The PDK used here is ASAP7 with modified .lib files: the timing, capacitance and power values were changed, while the .lef, .gds and wire RC files are unchanged. All results below are for the modified .lib, and differ from what the original PDK gives.

==> src/rtl/wimax_pkg.sv <==
// Shared constants, types and the 802.16 first-interleaver address map for the
// ping-pong buffer read path.
package wimax_pkg;

    localparam int unsigned BLOCK_SIZE = 192;
    localparam int unsigned ADDR_W     = 9;

    typedef enum logic {
        IDLE,
        RUN
    } rd_state_t;

    typedef struct packed {
        logic data;
        logic first;
        logic last;
    } skid_entry_t;

    // Depth-16 block interleaver: column-major read of a 16-row matrix.
    function automatic logic [ADDR_W-1:0] interleave_addr(input logic [ADDR_W-1:0] k);
        int unsigned kk;
        kk = 32'(k);
        return ADDR_W'((BLOCK_SIZE / 16) * (kk % 16) + kk / 16);
    endfunction

endpackage

==> src/rtl/pp_addr_gen.sv <==
// Read index counter and index-to-address mapping. Defining PP_INTERLEAVE_EN
// selects the depth-16 interleaved read order; otherwise the read is linear.
module pp_addr_gen
    import wimax_pkg::*;
(
    input  logic              clk_i,
    input  logic              reset_i,
    input  logic              adv_i,
    output logic [ADDR_W-1:0] addr_o,
    output logic              first_o,
    output logic              last_o
);

    localparam logic [ADDR_W-1:0] KLast = ADDR_W'(BLOCK_SIZE - 1);

    logic [ADDR_W-1:0] k_q, k_d;

    assign first_o = (k_q == '0);
    assign last_o  = (k_q == KLast);

    always_comb begin
        k_d = k_q;
        if (adv_i) begin
            k_d = last_o ? '0 : k_q + 1'b1;
        end
    end

    always_ff @(posedge clk_i or posedge reset_i) begin
        if (reset_i) begin
            k_q <= '0;
        end else begin
            k_q <= k_d;
        end
    end

`ifdef PP_INTERLEAVE_EN
    assign addr_o = interleave_addr(k_q);
`else
    assign addr_o = k_q;
`endif

endmodule

==> src/rtl/pp_buffer_reader.sv <==
// Read-side sequencer of the ping-pong bit buffer: issues bank reads, absorbs the
// 1-cycle RAM latency in a 2-entry skid and streams bits on valid/ready.
module pp_buffer_reader
    import wimax_pkg::*;
(
    input  logic              clk_i,
    input  logic              reset_i,
    input  logic              bank_ready_i,
    input  logic              q_i,
    output logic [ADDR_W-1:0] rdaddress_o,
    output logic              rd_en_o,
    output logic              rd_bank_o,
    output logic              data_out_o,
    output logic              valid_out_o,
    input  logic              ready_in_i,
    output logic              first_out_o,
    output logic              last_out_o,
    output logic              busy_o,
    output logic              overflow_o
);

    rd_state_t        state_q, state_d;
    logic [1:0]       pending_q, pending_d;
    logic             rd_bank_q, rd_bank_d;
    logic             overflow_q, overflow_d;
    logic             inflight_q, infl_first_q, infl_last_q;
    skid_entry_t [1:0] skid_q, skid_d;
    logic [1:0]       skid_cnt_q, skid_cnt_d;

    logic             rd_en, addr_first, addr_last, pop, inc, dec;
    logic [2:0]       occ;

    pp_addr_gen u_addr_gen (
        .clk_i   (clk_i),
        .reset_i (reset_i),
        .adv_i   (rd_en),
        .addr_o  (rdaddress_o),
        .first_o (addr_first),
        .last_o  (addr_last)
    );

    assign valid_out_o = (skid_cnt_q != 2'd0);
    assign pop         = valid_out_o && ready_in_i;
    // Skid occupancy after this edge; counting the pop keeps 1 bit/cycle sustained.
    assign occ         = 3'(skid_cnt_q) + 3'(inflight_q) - 3'(pop);

    always_comb begin
        state_d    = state_q;
        pending_d  = pending_q;
        rd_bank_d  = rd_bank_q;
        overflow_d = overflow_q;
        rd_en      = 1'b0;
        unique case (state_q)
            IDLE: rd_en = 1'b0;
            RUN:  rd_en = (occ < 3'd2);
            default: rd_en = 1'b0;
        endcase
        inc = bank_ready_i && (pending_q != 2'd2);
        dec = rd_en && addr_last;
        if (bank_ready_i && (pending_q == 2'd2)) begin
            overflow_d = 1'b1;
        end
        if (dec) begin
            rd_bank_d = ~rd_bank_q;
        end
        if (inc && !dec) begin
            pending_d = pending_q + 2'd1;
        end else if (dec && !inc) begin
            pending_d = pending_q - 2'd1;
        end
        state_d = (pending_d != 2'd0) ? RUN : IDLE;
    end

    always_comb begin
        skid_d     = skid_q;
        skid_cnt_d = skid_cnt_q;
        if (pop) begin
            skid_d[0]  = skid_q[1];
            skid_cnt_d = skid_cnt_q - 2'd1;
        end
        if (inflight_q) begin
            skid_d[skid_cnt_d[0]] = '{data: q_i, first: infl_first_q, last: infl_last_q};
            skid_cnt_d            = skid_cnt_d + 2'd1;
        end
    end

    always_ff @(posedge clk_i or posedge reset_i) begin
        if (reset_i) begin
            state_q      <= IDLE;
            pending_q    <= 2'd0;
            rd_bank_q    <= 1'b0;
            overflow_q   <= 1'b0;
            inflight_q   <= 1'b0;
            infl_first_q <= 1'b0;
            infl_last_q  <= 1'b0;
            skid_q       <= '0;
            skid_cnt_q   <= 2'd0;
        end else begin
            state_q      <= state_d;
            pending_q    <= pending_d;
            rd_bank_q    <= rd_bank_d;
            overflow_q   <= overflow_d;
            inflight_q   <= rd_en;
            infl_first_q <= addr_first;
            infl_last_q  <= addr_last;
            skid_q       <= skid_d;
            skid_cnt_q   <= skid_cnt_d;
        end
    end

    assign rd_en_o     = rd_en;
    assign rd_bank_o   = rd_bank_q;
    assign overflow_o  = overflow_q;
    assign data_out_o  = valid_out_o && skid_q[0].data;
    assign first_out_o = valid_out_o && skid_q[0].first;
    assign last_out_o  = valid_out_o && skid_q[0].last;
    assign busy_o      = (pending_q != 2'd0) || inflight_q || valid_out_o;

endmodule

==> config.mk <==
export PLATFORM = asap7
export DESIGN_NAME = pp_buffer_reader
export DESIGN_NICKNAME = d
export VERILOG_FILES = /design/src/rtl/wimax_pkg.sv /design/src/rtl/pp_addr_gen.sv /design/src/rtl/pp_buffer_reader.sv
export SDC_FILE = /design/constraint.sdc
export NUM_CORES = 1
export LEC_CHECK = 0
export ABC_AREA = 1
export BUFFER_PORTS_ARGS = -buffer_cell BUFx2_ASAP7_75t_R
export CAP_MARGIN = 15
export CORE_MARGIN = 2.5
export CORE_UTILIZATION = 30
export CORNER = TC
export CTS_BUF_LIST = BUFx2_ASAP7_75t_R BUFx4_ASAP7_75t_R BUFx8_ASAP7_75t_R
export DETAILED_ROUTE_END_ITERATION = 8
export HOLD_SLACK_MARGIN = 8.0
export PLACE_DENSITY_LB_ADDON = 0.08
export SLEW_MARGIN = 20
export SYNTH_ARGS = -nofsm -noshare
export SYNTH_HDL_FRONTEND = slang
export SYNTH_SLANG_ARGS = --single-unit
export TC_NLDM_LIB_FILES = /design/modified/asap7sc7p5t_AO_RVT_TT_nldm_211120.lib /design/modified/asap7sc7p5t_INVBUF_RVT_TT_nldm_220122.lib /design/modified/asap7sc7p5t_OA_RVT_TT_nldm_211120.lib /design/modified/asap7sc7p5t_SIMPLE_RVT_TT_nldm_211120.lib /design/modified/asap7sc7p5t_SEQ_RVT_TT_nldm_220123.lib
==> constraint.sdc <==
# times in ps, capacitances in fF
create_clock -name clk_i -period 580 [get_ports clk_i]
set_clock_uncertainty 10 [all_clocks]
set_input_delay 29 -clock clk_i [delete_from_list [all_inputs] [get_ports clk_i]]
set_output_delay 29 -clock clk_i [all_outputs]
set_load 5 [all_outputs]
==> asap7_excerpts/config.mk <==
# From asap7/config.mk (excerpt)
# A value set with ?= is a default, which the design's own settings replace.
export DONT_USE_CELLS          = *x1p*_ASAP7* *xp*_ASAP7*
export DONT_USE_CELLS          += SDF* ICG*
export PLACE_DENSITY ?= 0.60
export MIN_ROUTING_LAYER       ?= M2
export MIN_CLK_ROUTING_LAYER   ?= M4
export MAX_ROUTING_LAYER       ?= M7
==> asap7_excerpts/tech.lef <==
# From asap7/lef/asap7_tech_1x_201209.lef (excerpt)
LAYER M2
  TYPE ROUTING ;
  DIRECTION HORIZONTAL ;
  WIDTH 0.018 ;
  PITCH 0.045 0.036 ;
END M2
LAYER M3
  TYPE ROUTING ;
  DIRECTION VERTICAL ;
  PITCH 0.036 ;
  WIDTH 0.018 ;
END M3
LAYER M4
  TYPE ROUTING ;
  DIRECTION HORIZONTAL ;
  PITCH 0.048 ;
  WIDTH 0.024 ;
END M4
LAYER M5
  TYPE ROUTING ;
  DIRECTION VERTICAL ;
  PITCH 0.048 ;
  WIDTH 0.024 ;
END M5
LAYER M6
  TYPE ROUTING ;
  DIRECTION HORIZONTAL ;
  PITCH 0.064 ;
  WIDTH 0.032 ;
END M6
LAYER M7
  TYPE ROUTING ;
  DIRECTION VERTICAL ;
  PITCH 0.064 ;
  WIDTH 0.032 ;
  TYPE ROUTING ;
  DIRECTION VERTICAL ;
END M7
# From asap7/lef/asap7sc7p5t_28_R_1x_220121a.lef (excerpt)
SITE asap7sc7p5t
  CLASS CORE ;
  SIZE 0.054 BY 0.270 ;
END asap7sc7p5t
==> asap7_excerpts/setRC.tcl <==
# From asap7/setRC.tcl (excerpt)
# kohm/um and fF/um, for estimates until the routed wires are extracted.
set_layer_rc -layer M2 -resistance 4.62311E-02 -capacitance 1.84542E-01
set_layer_rc -layer M3 -resistance 3.63251E-02 -capacitance 1.53955E-01
set_layer_rc -layer M4 -resistance 2.03083E-02 -capacitance 1.89434E-01
set_layer_rc -layer M5 -resistance 1.93005E-02 -capacitance 1.71593E-01
set_layer_rc -layer M6 -resistance 1.18619E-02 -capacitance 1.76146E-01
set_layer_rc -layer M7 -resistance 1.25311E-02 -capacitance 1.47030E-01
set_wire_rc -signal -resistance 3.23151E-02 -capacitance 1.73323E-01
set_wire_rc -clock -resistance 5.13971E-02 -capacitance 1.44549E-01
==> asap7_excerpts/modified/cells.lib <==
/* Modified .lib (not the original ASAP7 values) */
/* An excerpt, not the whole library; the values are the modified ones that the flow read. It holds,
   for a selection of cell families, the type with the most instances after synthesis of the first
   run. It also covers part of the worst setup path after synthesis of the first run. Delay tables
   are given for some arcs of that path, cut to the rows and columns near its slews and loads. Of an
   arc's conditions, only those that set its delay on the path are kept. The other tables are
   samples, cut to their first index points. Units and nominal conditions, the same in each file,
   are given once. Everything else is left out. */
/* /design/modified/asap7sc7p5t_AO_RVT_TT_nldm_211120.lib (modified) */
library (asap7sc7p5t_AO_RVT_TT_nldm_211120) {
  delay_model : table_lookup;
  capacitive_load_unit (1,ff);
  leakage_power_unit : "1pW";
  time_unit : "1ps";
  voltage_unit : "1V";
  nom_voltage : 0.7;
  lu_table_template (delay_template_7x7_x1) {
    variable_1 : input_net_transition;
    variable_2 : total_output_net_capacitance;
  }
  cell (AOI21x1_ASAP7_75t_R) {
    area : 0.11664;
    leakage_power () {
      value : 316.128;
    }
    pin (Y) {
      direction : output;
      function : "(!A1 * !B) + (!A2 * !B)";
      timing () {
        related_pin : "B";
        timing_sense : negative_unate;
        timing_type : combinational;
        when : "(A1 * !A2)";
        cell_rise (delay_template_7x7_x1) {
          index_1 ("5, 10");
          index_2 ("0.72, 1.44, 2.88");
          values ( \
            "7.70707, 9.87728, 14.1323", \
            "8.81557, 11.0252, 15.3088" \
          );
        }
      }
    }
    pin (A1) {
      direction : input;
      capacitance : 0.912266;
    }
    pin (A2) {
      direction : input;
      capacitance : 0.789897;
    }
    pin (B) {
      direction : input;
      capacitance : 0.930183;
    }
  }
}
/* /design/modified/asap7sc7p5t_INVBUF_RVT_TT_nldm_220122.lib (modified) */
library (asap7sc7p5t_INVBUF_RVT_TT_nldm_211120) {
  lu_table_template (delay_template_7x7_x1) {
    variable_1 : input_net_transition;
    variable_2 : total_output_net_capacitance;
  }
  power_lut_template (power_template_7x7_x1) {
    variable_1 : input_transition_time;
    variable_2 : total_output_net_capacitance;
  }
  cell (BUFx12f_ASAP7_75t_R) {
    area : 0.26244;
    pin (Y) {
      direction : output;
      function : "A";
      timing () {
        related_pin : "A";
        timing_sense : positive_unate;
        timing_type : combinational;
        cell_rise (delay_template_7x7_x1) {
          index_1 ("10, 20");
          index_2 ("5.76, 11.52, 23.04");
          values ( \
            "16.1129, 18.5696, 22.8461", \
            "19.1843, 21.6292, 25.9087" \
          );
        }
      }
    }
    pin (A) {
      direction : input;
      capacitance : 2.03831;
    }
  }
  cell (BUFx2_ASAP7_75t_R) {
    area : 0.0729;
    leakage_power () {
      value : 357.436;
    }
    pin (Y) {
      direction : output;
      function : "A";
    }
    pin (A) {
      direction : input;
      capacitance : 0.464823;
    }
  }
  cell (INVx1_ASAP7_75t_R) {
    area : 0.04374;
    leakage_power () {
      value : 126.362;
    }
    pin (Y) {
      direction : output;
      function : "!A";
      internal_power () {
        related_pin : "A";
        rise_power (power_template_7x7_x1) {
          index_1 ("5, 10");
          index_2 ("0.72, 1.44");
          values ( \
            "0.150754, 0.154699", \
            "0.144134, 0.147855" \
          );
        }
      }
    }
    pin (A) {
      direction : input;
      capacitance : 0.576533;
    }
  }
  cell (INVx2_ASAP7_75t_R) {
    area : 0.05832;
    pin (Y) {
      direction : output;
      function : "!A";
      timing () {
        related_pin : "A";
        timing_sense : negative_unate;
        timing_type : combinational;
        cell_fall (delay_template_7x7_x1) {
          index_1 ("5, 10, 20, 40");
          index_2 ("1.44, 2.88, 5.76");
          values ( \
            "6.46855, 9.17742, 14.5204", \
            "8.25999, 11.1185, 16.3954", \
            "10.8425, 14.6645, 20.4606", \
            "14.2378, 19.5204, 27.3816" \
          );
        }
      }
    }
    pin (A) {
      direction : input;
      capacitance : 1.10931;
    }
  }
}
/* /design/modified/asap7sc7p5t_OA_RVT_TT_nldm_211120.lib (modified) */
library (asap7sc7p5t_OA_RVT_TT_nldm_211120) {
  lu_table_template (delay_template_7x7_x1) {
    variable_1 : input_net_transition;
    variable_2 : total_output_net_capacitance;
  }
  cell (OAI21x1_ASAP7_75t_R) {
    area : 0.11664;
    leakage_power () {
      value : 273.166;
    }
    pin (Y) {
      direction : output;
      function : "(!A1 * !A2) + (!B)";
      timing () {
        related_pin : "A1";
        timing_sense : negative_unate;
        timing_type : combinational;
        cell_rise (delay_template_7x7_x1) {
          index_1 ("5, 10");
          index_2 ("0.72, 1.44, 2.88");
          values ( \
            "9.40176, 11.9951, 17.1419", \
            "10.7822, 13.4016, 18.5808" \
          );
        }
      }
    }
    pin (A1) {
      direction : input;
      capacitance : 1.02341;
    }
    pin (A2) {
      direction : input;
      capacitance : 0.876297;
    }
    pin (B) {
      direction : input;
      capacitance : 1.15063;
    }
  }
}
/* /design/modified/asap7sc7p5t_SIMPLE_RVT_TT_nldm_211120.lib (modified) */
library (asap7sc7p5t_SIMPLE_RVT_TT_nldm_211120) {
  lu_table_template (delay_template_7x7_x1) {
    variable_1 : input_net_transition;
    variable_2 : total_output_net_capacitance;
  }
  power_lut_template (power_template_7x7_x1) {
    variable_1 : input_transition_time;
    variable_2 : total_output_net_capacitance;
  }
  cell (AND3x1_ASAP7_75t_R) {
    area : 0.08748;
    leakage_power () {
      value : 237.794;
    }
    pin (Y) {
      direction : output;
      function : "(A * B * C)";
      timing () {
        related_pin : "A";
        timing_sense : positive_unate;
        timing_type : combinational;
        cell_rise (delay_template_7x7_x1) {
          index_1 ("5, 10");
          index_2 ("0.72, 1.44");
          values ( \
            "25.8458, 30.309", \
            "27.3748, 31.8939" \
          );
        }
      }
    }
    pin (A) {
      direction : input;
      capacitance : 0.631038;
    }
    pin (B) {
      direction : input;
      capacitance : 0.591726;
    }
    pin (C) {
      direction : input;
      capacitance : 0.59095;
    }
  }
  cell (NAND2x1_ASAP7_75t_R) {
    area : 0.08748;
    leakage_power () {
      value : 260.934;
    }
    pin (Y) {
      direction : output;
      function : "(!A) + (!B)";
      timing () {
        related_pin : "A";
        timing_sense : negative_unate;
        timing_type : combinational;
        cell_rise (delay_template_7x7_x1) {
          index_1 ("10, 20, 40");
          index_2 ("0.72, 1.44, 2.88");
          values ( \
            "9.06937, 11.3655, 15.6871", \
            "11.813, 14.0659, 18.4411", \
            "15.9986, 18.9902, 24.1089" \
          );
        }
      }
    }
    pin (A) {
      direction : input;
      capacitance : 1.02979;
    }
    pin (B) {
      direction : input;
      capacitance : 1.02994;
    }
  }
  cell (NOR2x1_ASAP7_75t_R) {
    area : 0.08748;
    leakage_power () {
      value : 228.955;
    }
    pin (Y) {
      direction : output;
      function : "(!A * !B)";
      internal_power () {
        related_pin : "B";
        rise_power (power_template_7x7_x1) {
          index_1 ("5, 10, 20");
          index_2 ("0.72, 1.44");
          values ( \
            "0.166499, 0.169762", \
            "0.16122, 0.166241", \
            "0.157596, 0.160271" \
          );
        }
      }
    }
    pin (A) {
      direction : input;
      capacitance : 0.961306;
    }
    pin (B) {
      direction : input;
      capacitance : 0.976493;
    }
  }
  cell (NOR2x2_ASAP7_75t_R) {
    area : 0.1458;
    pin (Y) {
      direction : output;
      function : "(!A * !B)";
      timing () {
        related_pin : "B";
        timing_sense : negative_unate;
        timing_type : combinational;
        cell_fall (delay_template_7x7_x1) {
          index_1 ("10, 20");
          index_2 ("1.44, 2.88");
          values ( \
            "5.96315, 7.55924", \
            "7.67247, 9.71425" \
          );
        }
      }
    }
    pin (A) {
      direction : input;
      capacitance : 1.85356;
    }
    pin (B) {
      direction : input;
      capacitance : 1.9688;
    }
  }
  cell (OR4x1_ASAP7_75t_R) {
    area : 0.10206;
    leakage_power () {
      value : 234.503;
    }
    pin (Y) {
      direction : output;
      function : "(A) + (B) + (C) + (D)";
      timing () {
        related_pin : "A";
        timing_sense : positive_unate;
        timing_type : combinational;
        cell_rise (delay_template_7x7_x1) {
          index_1 ("5, 10");
          index_2 ("0.72, 1.44");
          values ( \
            "8.90769, 10.9311", \
            "10.0263, 12.0401" \
          );
        }
      }
    }
    pin (A) {
      direction : input;
      capacitance : 0.542519;
    }
    pin (B) {
      direction : input;
      capacitance : 0.502188;
    }
    pin (C) {
      direction : input;
      capacitance : 0.498477;
    }
    pin (D) {
      direction : input;
      capacitance : 0.516181;
    }
  }
  cell (TIEHIx1_ASAP7_75t_R) {
    area : 0.04374;
    leakage_power () {
      value : 1.4117;
    }
    pin (H) {
      direction : output;
      function : "1";
    }
  }
  cell (XOR2x1_ASAP7_75t_R) {
    area : 0.17496;
    pin (Y) {
      direction : output;
      function : "(A * !B) + (!A * B)";
      timing () {
        related_pin : "A";
        timing_sense : positive_unate;
        timing_type : combinational;
        when : "!B";
        cell_fall (delay_template_7x7_x1) {
          index_1 ("10, 20");
          index_2 ("1.44, 2.88");
          values ( \
            "32.3106, 36.4627", \
            "35.4936, 39.6288" \
          );
        }
      }
    }
    pin (A) {
      direction : input;
      capacitance : 1.41267;
    }
    pin (B) {
      direction : input;
      capacitance : 1.416;
    }
  }
  cell (XOR2x2_ASAP7_75t_R) {
    area : 0.16038;
    leakage_power () {
      value : 346.978;
    }
    pin (Y) {
      direction : output;
      function : "(A * !B) + (!A * B)";
    }
    pin (A) {
      direction : input;
      capacitance : 0.856378;
    }
    pin (B) {
      direction : input;
      capacitance : 0.903989;
    }
  }
}
/* /design/modified/asap7sc7p5t_SEQ_RVT_TT_nldm_220123.lib (modified) */
library (asap7sc7p5t_SEQ_RVT_TT_nldm_220123) {
  lu_table_template (delay_template_7x7) {
    variable_1 : input_net_transition;
    variable_2 : total_output_net_capacitance;
  }
  power_lut_template (passive_power_template_7x1) {
    variable_1 : input_transition_time;
  }
  cell (DFFASRHQNx1_ASAP7_75t_R) {
    area : 0.37908;
    leakage_power () {
      value : 579.996;
    }
    pin (QN) {
      direction : output;
      function : "IQN";
      timing () {
        related_pin : "CLK";
        timing_sense : non_unate;
        timing_type : rising_edge;
        cell_rise (delay_template_7x7) {
          index_1 ("5, 10, 20");
          index_2 ("0.72, 1.44");
          values ( \
            "38.9774, 42.9192", \
            "40.2881, 44.2287", \
            "42.8382, 46.7919" \
          );
        }
      }
    }
    pin (CLK) {
      direction : input;
      capacitance : 0.370319;
      internal_power () {
        when : "(!D * !RESETN * !SETN * !QN)";
        rise_power (passive_power_template_7x1) {
          index_1 ("5, 10, 20");
          values ( \
            "0.272354, 0.26939, 0.264413" \
          );
        }
      }
    }
    pin (D) {
      direction : input;
      capacitance : 0.449343;
    }
    pin (RESETN) {
      direction : input;
      capacitance : 0.591832;
    }
    pin (SETN) {
      direction : input;
      capacitance : 0.86356;
    }
    ff (IQN,IQNN) {
      clear : "!SETN";
      clocked_on : "CLK";
      next_state : "!D";
      preset : "!RESETN";
    }
  }
}
(results with the modified .lib)
Word level (Yosys, flattened, before mapping):

Index checks and enable logic that the tools add are counted.

* word-level logic and storage cells: 60
* register bits after elaboration: 25
* input port bits: 5

* add/subtract/negate cells: 7
* reductions and logical operators: 18
* magnitude comparators: 3
* equal/unequal tests: 3
* bitwise gates (word level): 2
* muxes and demuxes: 12

Operators by type and width (count)
* $logic_and A1 B1 Y1: 10
* $add A9 B1 Y9 const B: 1
* $eq A9 B8 Y1 const B: 1
* $logic_not A9 Y1: 1
* $mux W3: 3
* $mux W9: 1
* $mux W2: 4
* $bwmux W6: 1
* $reduce_bool A2 Y1: 3
* $add A2 B1 Y2 const B: 2
* $sub A2 B1 Y2 const B: 2
* $add A2 B1 Y3: 1
* $demux W3 S1: 1
* $lt A3 B2 Y1 const B: 1
* $sub A3 B1 Y3: 1
* $eq A2 B2 Y1 const B: 1
* $logic_not A1 Y1: 2
* $logic_or A1 B1 Y1: 2
* $lt A1 B2 Y1 const B: 1
* $ne A2 B2 Y1 const B: 1
* $not A1 Y1: 2
* $pmux W1 S2: 1
* $ge A1 B1 Y1 const B: 1
* $mux W1: 1

Depth between registers and ports, before layout:

Gate-level depths: netlist of the first run.

* word-level depth: 11
* gate-level depth with buffers: 11
* depth with buffers taken out: 9

By module:

Synthesis of the first run repeated with hierarchy kept, for this count alone.

* cells, all modules: 151
* area, all modules: 21.491 sq um

Modules (own cells, without submodules)
* pp_buffer_reader: cells each 88, times used 1, area an instance 12.714 sq um
* pp_addr_gen: cells each 63, times used 1, area an instance 8.777 sq um

Worst setup path before layout of the first run:

No wires, ideal clock.

* path kind: reg-to-reg
* start point: register skid_cnt_q[0]
* end point: register state_q
* path slack: 376.1 ps
* data arrival time: 178.7 ps
* data required time: 554.8 ps
* period minus slack after synthesis: 203.9 ps
* library setup time: 15.2 ps
* cell stages (with the launch flop): 10
* cells stage by stage: DFFASRHQNx1 -> BUFx6f -> INVx2 -> AOI21x1 -> NOR2x2 -> AOI21x1 -> BUFx12f -> NAND2x2 -> XOR2x1 -> NAND2x1

* cells in the longest elaborated chain, start to end: 11
* elaborated cells on any way between the ends: 14

RTL lines
* from (decl): line pp_buffer_reader.sv:28 `logic [1:0] skid_cnt_q, skid_cnt_d;`
* from (signal assigned): line pp_buffer_reader.sv:107 `skid_cnt_q <= skid_cnt_d;`
* parallel branches: the longest is 2 deep, another holds $add A2 B1 Y3
* $sub A3 B1 Y3 (*): line pp_buffer_reader.sv:45 `assign occ = 3'(skid_cnt_q) + 3'(inflight_q) - 3'(pop);`
* $lt A3 B2 Y1 (*): line pp_buffer_reader.sv:55 `RUN: rd_en = (occ < 3'd2);`
* $pmux W1 S2 (*): line pp_buffer_reader.sv:53 `unique case (state_q)`
* named net rd_en_o: line pp_buffer_reader.sv:11 `output logic rd_en_o,`
* $logic_and A1 B1 Y1 (*): line pp_buffer_reader.sv:59 `dec = rd_en && addr_last;`
* $logic_and A1 B1 Y1 / $logic_not A1 Y1 (equally long branches): line pp_buffer_reader.sv:68, pp_buffer_reader.sv:66
* $mux W2 / $logic_and A1 B1 Y1 (equally long branches): line pp_buffer_reader.sv:68, pp_buffer_reader.sv:66
* $mux W2 (*): line pp_buffer_reader.sv:66 `if (inc && !dec) begin`
* $reduce_bool A2 Y1 (*): line pp_buffer_reader.sv:71 `state_d = (pending_d != 2'd0) ? RUN : IDLE;`
* $mux W1 (*): line pp_buffer_reader.sv:71
* named net state_d: line pp_buffer_reader.sv:22 `rd_state_t state_q, state_d;`
* to (signal assigned): line pp_buffer_reader.sv:99 `state_q <= state_d;`
* to (decl): line pp_buffer_reader.sv:22

Mark *: on every way through the listed nets, which the timed path passes.
A chain may end at the register's enable or synchronous reset.

Final worst setup path of the first run:

* start point: register skid_cnt_q[0]
* end point: output port rd_en_o

* cells in the longest elaborated chain, start to end: 5
* elaborated cells on any way between the ends: 6

RTL lines (line)
* parallel branches: the longest is 2 deep, another holds $add A2 B1 Y3
* $sub A3 B1 Y3 (*): pp_buffer_reader.sv:45
* $lt A3 B2 Y1 (*): pp_buffer_reader.sv:55
* $pmux W1 S2 (*): pp_buffer_reader.sv:53
* to (decl): pp_buffer_reader.sv:11

Mark *: on every way between the ends.

The excerpt's cells in the synthesized netlist of the first run:

Instances and area
* INVx1: count 32, area of all instances 1.400 sq um
* NOR2x1: count 26, area of all instances 2.274 sq um
* DFFASRHQNx1: count 25, area of all instances 9.477 sq um
* AOI21x1: count 9, area of all instances 1.050 sq um
* NAND2x1: count 9, area of all instances 0.787 sq um
* XOR2x2: count 6, area of all instances 0.962 sq um
* AND3x1: count 5, area of all instances 0.437 sq um
* BUFx2: count 5, area of all instances 0.364 sq um
* INVx2: count 5, area of all instances 0.292 sq um
* OAI21x1: count 3, area of all instances 0.350 sq um
* XOR2x1: count 2, area of all instances 0.350 sq um
* NOR2x2: count 2, area of all instances 0.292 sq um
* BUFx12f: count 1, area of all instances 0.262 sq um
* OR4x1: count 1, area of all instances 0.102 sq um
* TIEHIx1: count 1, area of all instances 0.044 sq um
* other types (13): count 28, area of all instances 3.528 sq um
* total: count 160, area of all instances 21.972 sq um

Worst setup path after synthesis of the first run, arc by arc:

No wires, ideal clock.

* path kind: reg-to-reg
* launch clock arrival: 0.0 ps

Arcs
* DFFASRHQNx1: timing arc CLK -> QN, edges rise -> rise, input transition 0.0 ps, output load 1.05 fF, cell delay 39.4 ps, arrival at the output 39.4 ps
* BUFx6f: timing arc A -> Y, edges rise -> rise, input transition 17.0 ps, output load 5.92 fF, cell delay 20.2 ps, arrival at the output 59.6 ps
* INVx2: timing arc A -> Y, edges rise -> fall, input transition 12.4 ps, output load 0.93 fF, cell delay 7.8 ps, arrival at the output 67.4 ps
* AOI21x1: timing arc B -> Y, edges fall -> rise, input transition 7.3 ps, output load 1.97 fF, cell delay 12.0 ps, arrival at the output 79.4 ps
* NOR2x2: timing arc B -> Y, edges rise -> fall, input transition 18.6 ps, output load 1.76 fF, cell delay 7.9 ps, arrival at the output 87.3 ps
* AOI21x1: timing arc A2 -> Y, edges fall -> rise, input transition 8.1 ps, output load 2.04 fF, cell delay 12.2 ps, arrival at the output 99.5 ps
* BUFx12f: timing arc A -> Y, edges rise -> rise, input transition 18.5 ps, output load 15.51 fF, cell delay 22.7 ps, arrival at the output 122.1 ps
* NAND2x2: timing arc B -> Y, edges rise -> fall, input transition 16.4 ps, output load 3.45 fF, cell delay 9.9 ps, arrival at the output 132.0 ps
* XOR2x1: timing arc A -> Y, edges fall -> fall, input transition 12.0 ps, output load 2.10 fF, cell delay 34.9 ps, arrival at the output 166.9 ps
* NAND2x1: timing arc A -> Y, edges fall -> rise, input transition 24.2 ps, output load 0.45 fF, cell delay 11.8 ps, arrival at the output 178.7 ps

* data arrival time: 178.7 ps
* data required time: 554.8 ps
* path slack: 376.1 ps

(results with the modified .lib)
==> key figures, run 1 <==
Status
  – Outcome: complete, no violations

Cells and area
  – Reg area: 9.48 um2
  – Multi-input gate area: 9.72 um2
  – Share of layout cells above drive strength 1: approximately a quarter
  – N_diodes: 0
  – Most frequent cells in the layout: INVx1 (32), BUFx2 (28), NOR2x1 (26)
  – Layout area overhead: 17.6%
  – FILL cells: 363
  – Final Util: approximately 38%
  – Most common cell after layout, fill and taps aside: INVx1
  – Layout Cells excl Fill: 264
  – # nets final: 210

Timing
  – Final hold vios: 0
  – Pins Over Slew Limit: 0
  – Hold WS: 10.5 ps
  – Tcrit/Tclk final: 47.6%
  – Rel. slew slack: 35.0%
  – Unrepaired setup endpoints after global routing: no
  – Setup violations, final: 0
  – Setup_tns: 0 ps
  – Max Freq: 3620 MHz
  – Actual slew at the worst max-slew pin: approximately 210 ps
  – Fin crit period: 276 ps

Placed design
  – Global placement routability congestion: 0.502
  – PortBufs: 21
  – DP Wirelength: a little over 300 um
  – Placed Cells: 256

Setup path
  – Critical Path Start: skid_cnt_q[0]
  – Reg2reg start: skid_cnt_q[0]
  – Critical Path RT: 541 ps
  – Setup Crit Path Kind: flip-flop to output pin
  – Worst-path fanout max: 10
  – Crit path capture type: output pin
  – Worst EP arrival: 237 ps
  – Crit path launch type: flip-flop

Logic synthesis
  – Syn Inst Count: between 150 and 200
  – Register area share after synthesis: 43.1%
  – Syn. warnings: 1
  – Count of cell types in the netlist: 28
  – Number of synthesized register bits: 25
  – Mapped Area: 22.0 um2
  – Post-synth top area share: 43.1%
  – Synth area leader: DFFASRHQNx1
  – Synth top area cells: DFFASRHQNx1 (43%), NOR2x1 (10%), INVx1 (6.4%)
  – Synth Area per Inst: 0.137 um2

Hold path
  – Min-delay src: ready_in_i
  – Worst Hold Class: input port to flip-flop

Floorplan
  – I/O pin cnt: 22
  – Die Wd: 13.6 um
  – Die Span Y: 13.6 um
  – FP Rows: 30
  – DIE AREA: 184 um2
  – Core area: around 70 um2
  – Starting Density: 32.0%

Global route
  – First-pass GRT wire length: 624 um
  – Largest net degree at the start of global routing: 26
  – Gr ovfl total: 0
  – Gr usage total: about 2.6%
  – Vias in the first global route: 1324

Routing
  – Wire per inst: 1.44 um
  – DR vias: 1327
  – Final ANT Viol Nets: 0
  – 1st-iter DRT viols: 6
  – Via density per instance: 5.03
  – Drt first pass iters: 3
  – Final WL: 379 um
  – # DRC: 0

Clock network
  – Worst-path clk slew: 37 ps
  – TritonCTS Buffers: 3
  – TritonCTS clock tree: built
  – Skew-Pair Late Insertion Delay: 46 ps
  – Clock sink total: 25
  – H-tree depth: 1
  – Post-CTS Setup Inserts: 0
  – CTS Root Cell: BUFx2
  – Clk buf depth: 2

Pwr
  – Overall Power: 247 uW
  – PwrDens: between 9000 and 10000 nW/um2
  – Max IR drop VDD: 0.00166 V
  – Lkg Pwr: 36.2 nW

Job
  – Max cap viols: 0
[cell usage after synthesis, drive strengths merged]
cell       number
NAND2          11
NAND3           2
NOR3            4
NOR2           28
AO21            6
DFFASRHQN      25
AND2            4
OR4             1
TIEHI           1
AND4            1
AOI21           9
OR3             1
AND3            5
BUF             9
OR2             1
XOR2            8
AO221           3
OAI21           3
AOI22           1
INV            37
[routing by layer]
metal | wire, um | vias to the layer above | track usage (%)
M1 | - | 536 | -
M2 | 152 | 743 | 5.37
M3 | 187 | 32 | 5.20
M4 | 24 | 16 | 1.20
M5 | 15 | 0 | 0.914
M6 | 0 | 0 | 0
M7 | 0 | - | 0
[kinds of logic after synthesis]
group           share of synthesized area (%)
compound gates                           11.4
xor+xnor                                 5.97
buf+inv                                  12.4
flops                                    43.1
other cells                             0.199
simple gates                             26.9
[stage by stage]
stage          instance area (um2)  setup WS [ps]
2_1_floorplan                 23.0            376
5_1_grt                       25.8            290
3_3_place_gp                  25.3            345
4_1_cts                       25.8            299
3_5_place_dp                  25.3            341
6_report                      25.8            304
[cell type report]
class                   instances  share of cell area [%]
clock inverters                 1                   0.226
flip-flops and latches         25                    36.7
inverters                      37                    6.55
clock buffers                   3                   0.846
repair buffers                 25                    7.05
multi-input cells              88                    37.6
well taps                      60                    6.77
tie cells                      25                    4.23
[worst max-delay path, stage by stage (launching register included)]
cell         delay (ps)
DFFASRHQNx1          69
AOI21x1              19
OR2x2                18
AOI21x1              41
BUFx2                42
[final timing paths]
| kind | endpoint | slack (ps) | cells after the start |
|---|---|---|---|
| worst max-delay path | rd_en_o | 304 | 4 |
| worst min-delay path | skid_q[1] | 11 | 3 |
| worst max register to register | state_q | 341 | 6 |
| worst min register to register | overflow_o | 40 | 2 |
| max in group asynchronous | overflow_o | 498 | 2 |
| min in group asynchronous | skid_q[4] | 31 | 2 |
[timing repair]
item / in CTS / in global routing
resized for setup: 0 / 0
hold endpoints to repair: 3 / 0
hold buffers: 4 / 0
[power by group]
part	leakage, nW	internal (mW)	switching [mW]
logic	27.1	0.0444	0.0881
clock network	0.663	0.00458	0.0140
registers	8.42	0.0723	0.0232
[registers in the layout, indices dropped and copies added (netlist names)]
signal / flops
u_addr_gen.addr_o: 9
skid_q: 6
pending_q: 2
skid_cnt_q: 2
infl_first_q: 1
infl_last_q: 1
inflight_q: 1
overflow_o: 1
rd_bank_o: 1
state_q: 1
(Power assumes the default switching activity.)
==> run 2, diff against run 1 <==
clock period = 260 ps   (was 580 ps; I/O delays follow)
(results with the modified .lib)
==> key figures, run 2 (synthesized netlist as in run 1, its figures left out) <==
Status
  – Outcome: complete, no violations

Cells and area
  – # nets final: 221
  – Most frequent cells in the layout: BUFx2 (34), INVx1 (32), NOR2x1 (26)
  – Most common cell after layout, fill and taps aside: BUFx2
  – N_diodes: 0
  – Final Util: approximately 39%
  – Share of layout cells above drive strength 1: 28.8%
  – Largest register FFs: 9
  – Layout area overhead: 22.2%

Setup path
  – Critical Path RT: 237 ps
  – Reg2reg start: skid_cnt_q[1]
  – Critical Path Start: skid_cnt_q[0]
  – Critical R2R Capture: state_q
  – Worst EP arrival: 214 ps
  – R2R Setup Slk: 34 ps
  – Crit path launch type: flip-flop
  – Worst reg2reg path depth: 8
  – Worst setup path endpoint: last_out_o
  – Worst-path fanout max: 9
  – Setup Crit Path Kind: flip-flop to output pin
  – Crit path capture type: output pin

Clock network
  – CTS Root Cell: BUFx2
  – TritonCTS Buffers: 3
  – H-tree depth: 1
  – Clk buf depth: 2
  – Worst-path clk slew: between 30 and 40 ps
  – Clock sink total: 25
  – TritonCTS clock tree: built
  – Skew-Pair Late Insertion Delay: around 45 ps

Routing
  – Wire per inst: around 1.5 um
  – Final ANT Viol Nets: 0
  – Drt first pass iters: 4
  – # DRC: 0
  – 1st-iter DRT viols: 35
  – DR vias: 1376
  – Via density per instance: 5.00
  – Final WL: 400 um

Floorplan
  – FP Rows: 30
  – Die Span Y: 13.6 um
  – DIE AREA: about 180 um2
  – Starting Density: 32.0%
  – I/O pin cnt: 22
  – Core area: 68.7 um2
  – Die Wd: between 10 and 15 um

Timing
  – Max Freq: 4220 MHz
  – Unrepaired setup endpoints after global routing: no
  – Setup_tns: 0 ps
  – Tcrit/Tclk final: between 90% and 100%
  – Rel. slew slack: 80.1%
  – Pins Over Slew Limit: 0
  – Fin crit period: between 200 and 250 ps
  – Hold WS: 11.2 ps
  – Slack of the critical path: 23.3 ps
  – Setup violations, final: 0
  – Final hold vios: 0
  – Actual slew at the worst max-slew pin: 63.7 ps

Pwr
  – Combinational share of power: 56.0%
  – PwrDens: around 22000 nW/um2
  – Lkg Pwr: slightly below 40 nW
  – Clock group share of total power: 7.2%
  – Internal power: 292 uW
  – Max IR drop VDD: 0.00299 V
  – Sequential group share of total power: between 30% and 40%
  – Switching power: between 200 and 300 uW
  – Sw Share: 49.6%

Placed design
  – Global placement routability congestion: 0.509
  – DP Wirelength: 311 um
  – DP Worst Slack: 25.7 ps
  – PortBufs: 21

Global route
  – Largest net degree at the start of global routing: 26
  – Gr usage total: under 10%
  – Vias in the first global route: 1383
  – Gr ovfl total: 0
  – First-pass GRT wire length: 668 um

Job
  – Max cap viols: 0

Hold path
  – Hold Crit Depth: 4
  – Worst Hold Class: input port to flip-flop
## run 2: area by class of cell
cell class / instances / area [um2]
Fill cell: 388 / 41.8
Timing Repair Buffer: 36 / 2.77
Inverter: 37 / 1.69
Clock buffer: 4 / 0.292
Tap cell: 60 / 1.75
Multi-Input combinational cell: 88 / 9.78
Tie cell: 25 / 1.09
Sequential cell: 25 / 9.48
## run 2: worst max-delay path, cell delays in order (launching register included)
cell,delay [ps]
DFFASRHQNx1,67
BUFx3,28
NAND2x2,17
AND2x2,29
BUFx2,26
## run 2: what timing repair did
item	CTS	global route
setup buffers	0	4
endpoints found under the setup margin	0	1
gates resized for setup	0	1
endpoints found under the hold margin	33	0
hold buffers	9	0
## run 2: worst min path at each step
stage | startpoint | end | slack (ps)
after floorplan | bank_ready_i | overflow_o | 8
after global placement | q_i | skid_q[5] | 25
after detailed placement | q_i | skid_q[5] | 26
after CTS | ready_in_i | skid_q[0] | 11
after global routing | ready_in_i | skid_q[0] | 10
final | ready_in_i | skid_q[2] | 11
## run 2: routing by layer
layer / vias to the layer above / track usage [%] / wire [um]
M7: - / 0 / 0
M6: 0 / 0 / 0
M5: 0 / 0.579 / 11
M4: 14 / 1.49 / 27
M3: 41 / 5.81 / 204
M2: 764 / 5.69 / 156
M1: 557 / - / -
## run 2: stage by stage
stage / power, mW / std cells / cell area [um2]
after floorplan: 0.493 / 184 / 23.0
after global placement: 0.523 / 258 / 25.4
after detailed placement: 0.525 / 258 / 25.4
after CTS: 0.570 / 271 / 26.4
after global routing: 0.612 / 275 / 26.9
final: 0.580 / 275 / 26.9
## run 2: power groups by stage
stage	sequential, mW	clock, mW	combinational (mW)
floorplan	0.195	0	0.297
global placement	0.217	0	0.305
detailed placement	0.218	0	0.307
CTS	0.214	0.0436	0.312
global route	0.218	0.0463	0.348
finish	0.214	0.0418	0.325
==> run 3, diff against run 2 <==
ABC_AREA = 0   (was 1)
(results with the modified .lib)
==> key figures, run 3 <==
Floorplan
  – FP Rows: 29
  – Starting Density: 31.3%
  – DIE AREA: ~170 um2
  – Die Span Y: approximately 13 um
  – Core area: 63.0 um2
  – I/O pin cnt: 22
  – Die Wd: 13.1 um

Pwr
  – Max IR drop VDD: 0.00350 V
  – PwrDens: approximately 24000 nW/um2
  – Lkg Pwr: 34.5 nW
  – Overall Power: 580 uW

Logic synthesis
  – Synth Area per Inst: 0.142 um2
  – Count of cell types in the netlist: 27
  – Prevailing post-synth register cell: DFFASRHQNx1
  – Syn Inst Count: 139
  – Commonest cells post-synth: DFFASRHQNx1 (25), INVx1 (25), OR3x1 (11)
  – Mapped Area: a little under 20 um2
  – Syn. warnings: 1
  – Asr flop ratio synth: 100%
  – Register area share after synthesis: 48.1%
  – Synth area leader: DFFASRHQNx1
  – Number of synthesized register bits: 25
  – Synth top area cells: DFFASRHQNx1 (48%), XNOR2x2 (6.5%), INVx1 (5.6%)
  – Post-synth top area share: a little under 50%

Cells and area
  – Most common cell after layout, fill and taps aside: BUFx2
  – Most frequent cells in the layout: BUFx2 (33), INVx1 (25), DFFASRHQNx1 (25), TIEHIx1 (25), OR3x1 (11)
  – # nets final: 200
  – N_diodes: 0
  – Share of layout cells above drive strength 1: 35.1%
  – Layout area overhead: 24.7%
  – Largest register FFs: 9

Routing
  – Drt first pass iters: 3
  – Final WL: 376 um
  – DR vias: approximately 1300
  – Wire per inst: 1.49 um
  – # DRC: 0
  – 1st-iter DRT viols: 16
  – Via density per instance: 5.18
  – Final ANT Viol Nets: 0

Clock network
  – Skew-Pair Late Insertion Delay: around 46 ps
  – Post-CTS Setup Inserts: 0
  – CTS Root Cell: BUFx2
  – Clk buf depth: 2
  – Clock sink total: 25
  – Worst-path clk slew: 38 ps
  – Post-cts gate resize count: 0
  – H-tree depth: 1
  – TritonCTS clock tree: built
  – TritonCTS Buffers: 3

Setup path
  – Critical Path RT: 237 ps
  – R2R Setup Slk: 29 ps
  – Setup Crit Path Kind: flip-flop to output pin
  – Crit path largest cell delay: between 60 and 70 ps
  – Worst reg2reg path depth: 4
  – CP Cell Sequence: AND2x2, AND4x1, INVx1, BUFx2
  – Crit path capture type: output pin
  – Worst EP arrival: 224 ps
  – Worst path top cell family by delay: simple AND/OR/NAND/NOR gates
  – Crit path launch type: flip-flop
  – Worst-path fanout max: 5
  – Critical R2R Capture: pending_q[0]
  – Reg2reg start: u_addr_gen.addr_o[4]
  – CP Buf/Inv Count: 2
  – Slowest-stage cell, CP: DFFASRHQNx1

Timing
  – Pins Over Slew Limit: 0
  – Final hold vios: 0
  – Unrepaired setup endpoints after global routing: no
  – Fin crit period: ~250 ps
  – Hold WS: 10.8 ps
  – Setup violations, final: 0
  – Rel. slew slack: 71.0%
  – Actual slew at the worst max-slew pin: slightly above 90 ps
  – Tcrit/Tclk final: 94.9%
  – Max Freq: approximately 4100 MHz
  – Slack of the critical path: roughly 13 ps
  – Setup_tns: 0 ps

Global route
  – Gr ovfl total: 0
  – Gr usage total: between 2 and 3%
  – Vias in the first global route: ~1300
  – Largest net degree at the start of global routing: 16
  – First-pass GRT wire length: 620 um

Placed design
  – DP Worst Slack: 36.4 ps
  – PortBufs: 21
  – DP Wirelength: 301 um
  – Global placement routability congestion: between 0.5 and 0.6

Hold path
  – Worst Hold Class: input port to asynchronous set/reset pin

Status
  – Outcome: complete, no violations

Job
  – Max cap viols: 0
[run 3: worst max-delay path by stage]
stage                         startpoint      endpoint  slack (ps)  cells past startpoint
finish                     skid_cnt_q[0]        busy_o          13                      4
global route               skid_cnt_q[0]        busy_o           3                      4
CTS                        skid_cnt_q[0]        busy_o          10                      4
detailed placement  u_addr_gen.addr_o[4]  pending_q[0]          36                      4
global placement    u_addr_gen.addr_o[4]  pending_q[0]          41                      4
floorplan           u_addr_gen.addr_o[3]  pending_q[1]          29                      7
[run 3: cells by family (layout without fill, tap and decap cells)]
group / Yosys count / after routing / share of synthesized area (%)
other cells: 1 / 25 / 0.222
compound gates: 21 / 21 / 12.0
simple gates: 50 / 50 / 22.9
buf+inv: 33 / 64 / 9.40
flops: 25 / 25 / 48.1
xor+xnor: 9 / 9 / 7.33
[run 3: worst min-delay path, delay by kind of cell]
| kind | cells | cell delay (ps) |
|---|---|---|
| buffers and inverters | 4 | 84 |
[run 3: cell type report]
class,count,area [um2]
clock buffer,3,0.219
clock inverter,1,0.0729
fill,366,38.4
inverter,26,1.15
multi-input combinational,80,8.33
sequential,25,9.48
tap,58,1.69
tie,25,1.09
timing repair buffer,34,2.54
[run 3: report_power, final]
part	leakage (nW)	internal, mW	switching (mW)
clock	0.726	0.0109	0.0306
sequential	8.63	0.176	0.0458
combinational	25.1	0.137	0.180
[run 3: metrics by stage]
step	cells	instance area, um2	util, %
after global placement	239	23.6	37.5
after CTS	252	24.6	39.0
after global routing	252	24.6	39.0
final	252	24.6	39.0
after detailed placement	239	23.6	37.5
after floorplan	163	20.7	-
[run 3: repair_timing]
action / CTS / global route
hold endpoints to repair: 15 / 0
endpoints found under the setup margin: 0 / 0
hold buffers: 9 / 0
[run 3: routing by layer]
metal | vias up | track usage (%) | routed length [um]
M5 | 0 | 0.626 | 13
M3 | 39 | 5.27 | 173
M6 | 0 | 0 | 0
M1 | 528 | - | -
M7 | - | 0 | 0
M4 | 10 | 1.51 | 35
M2 | 728 | 6.01 | 153
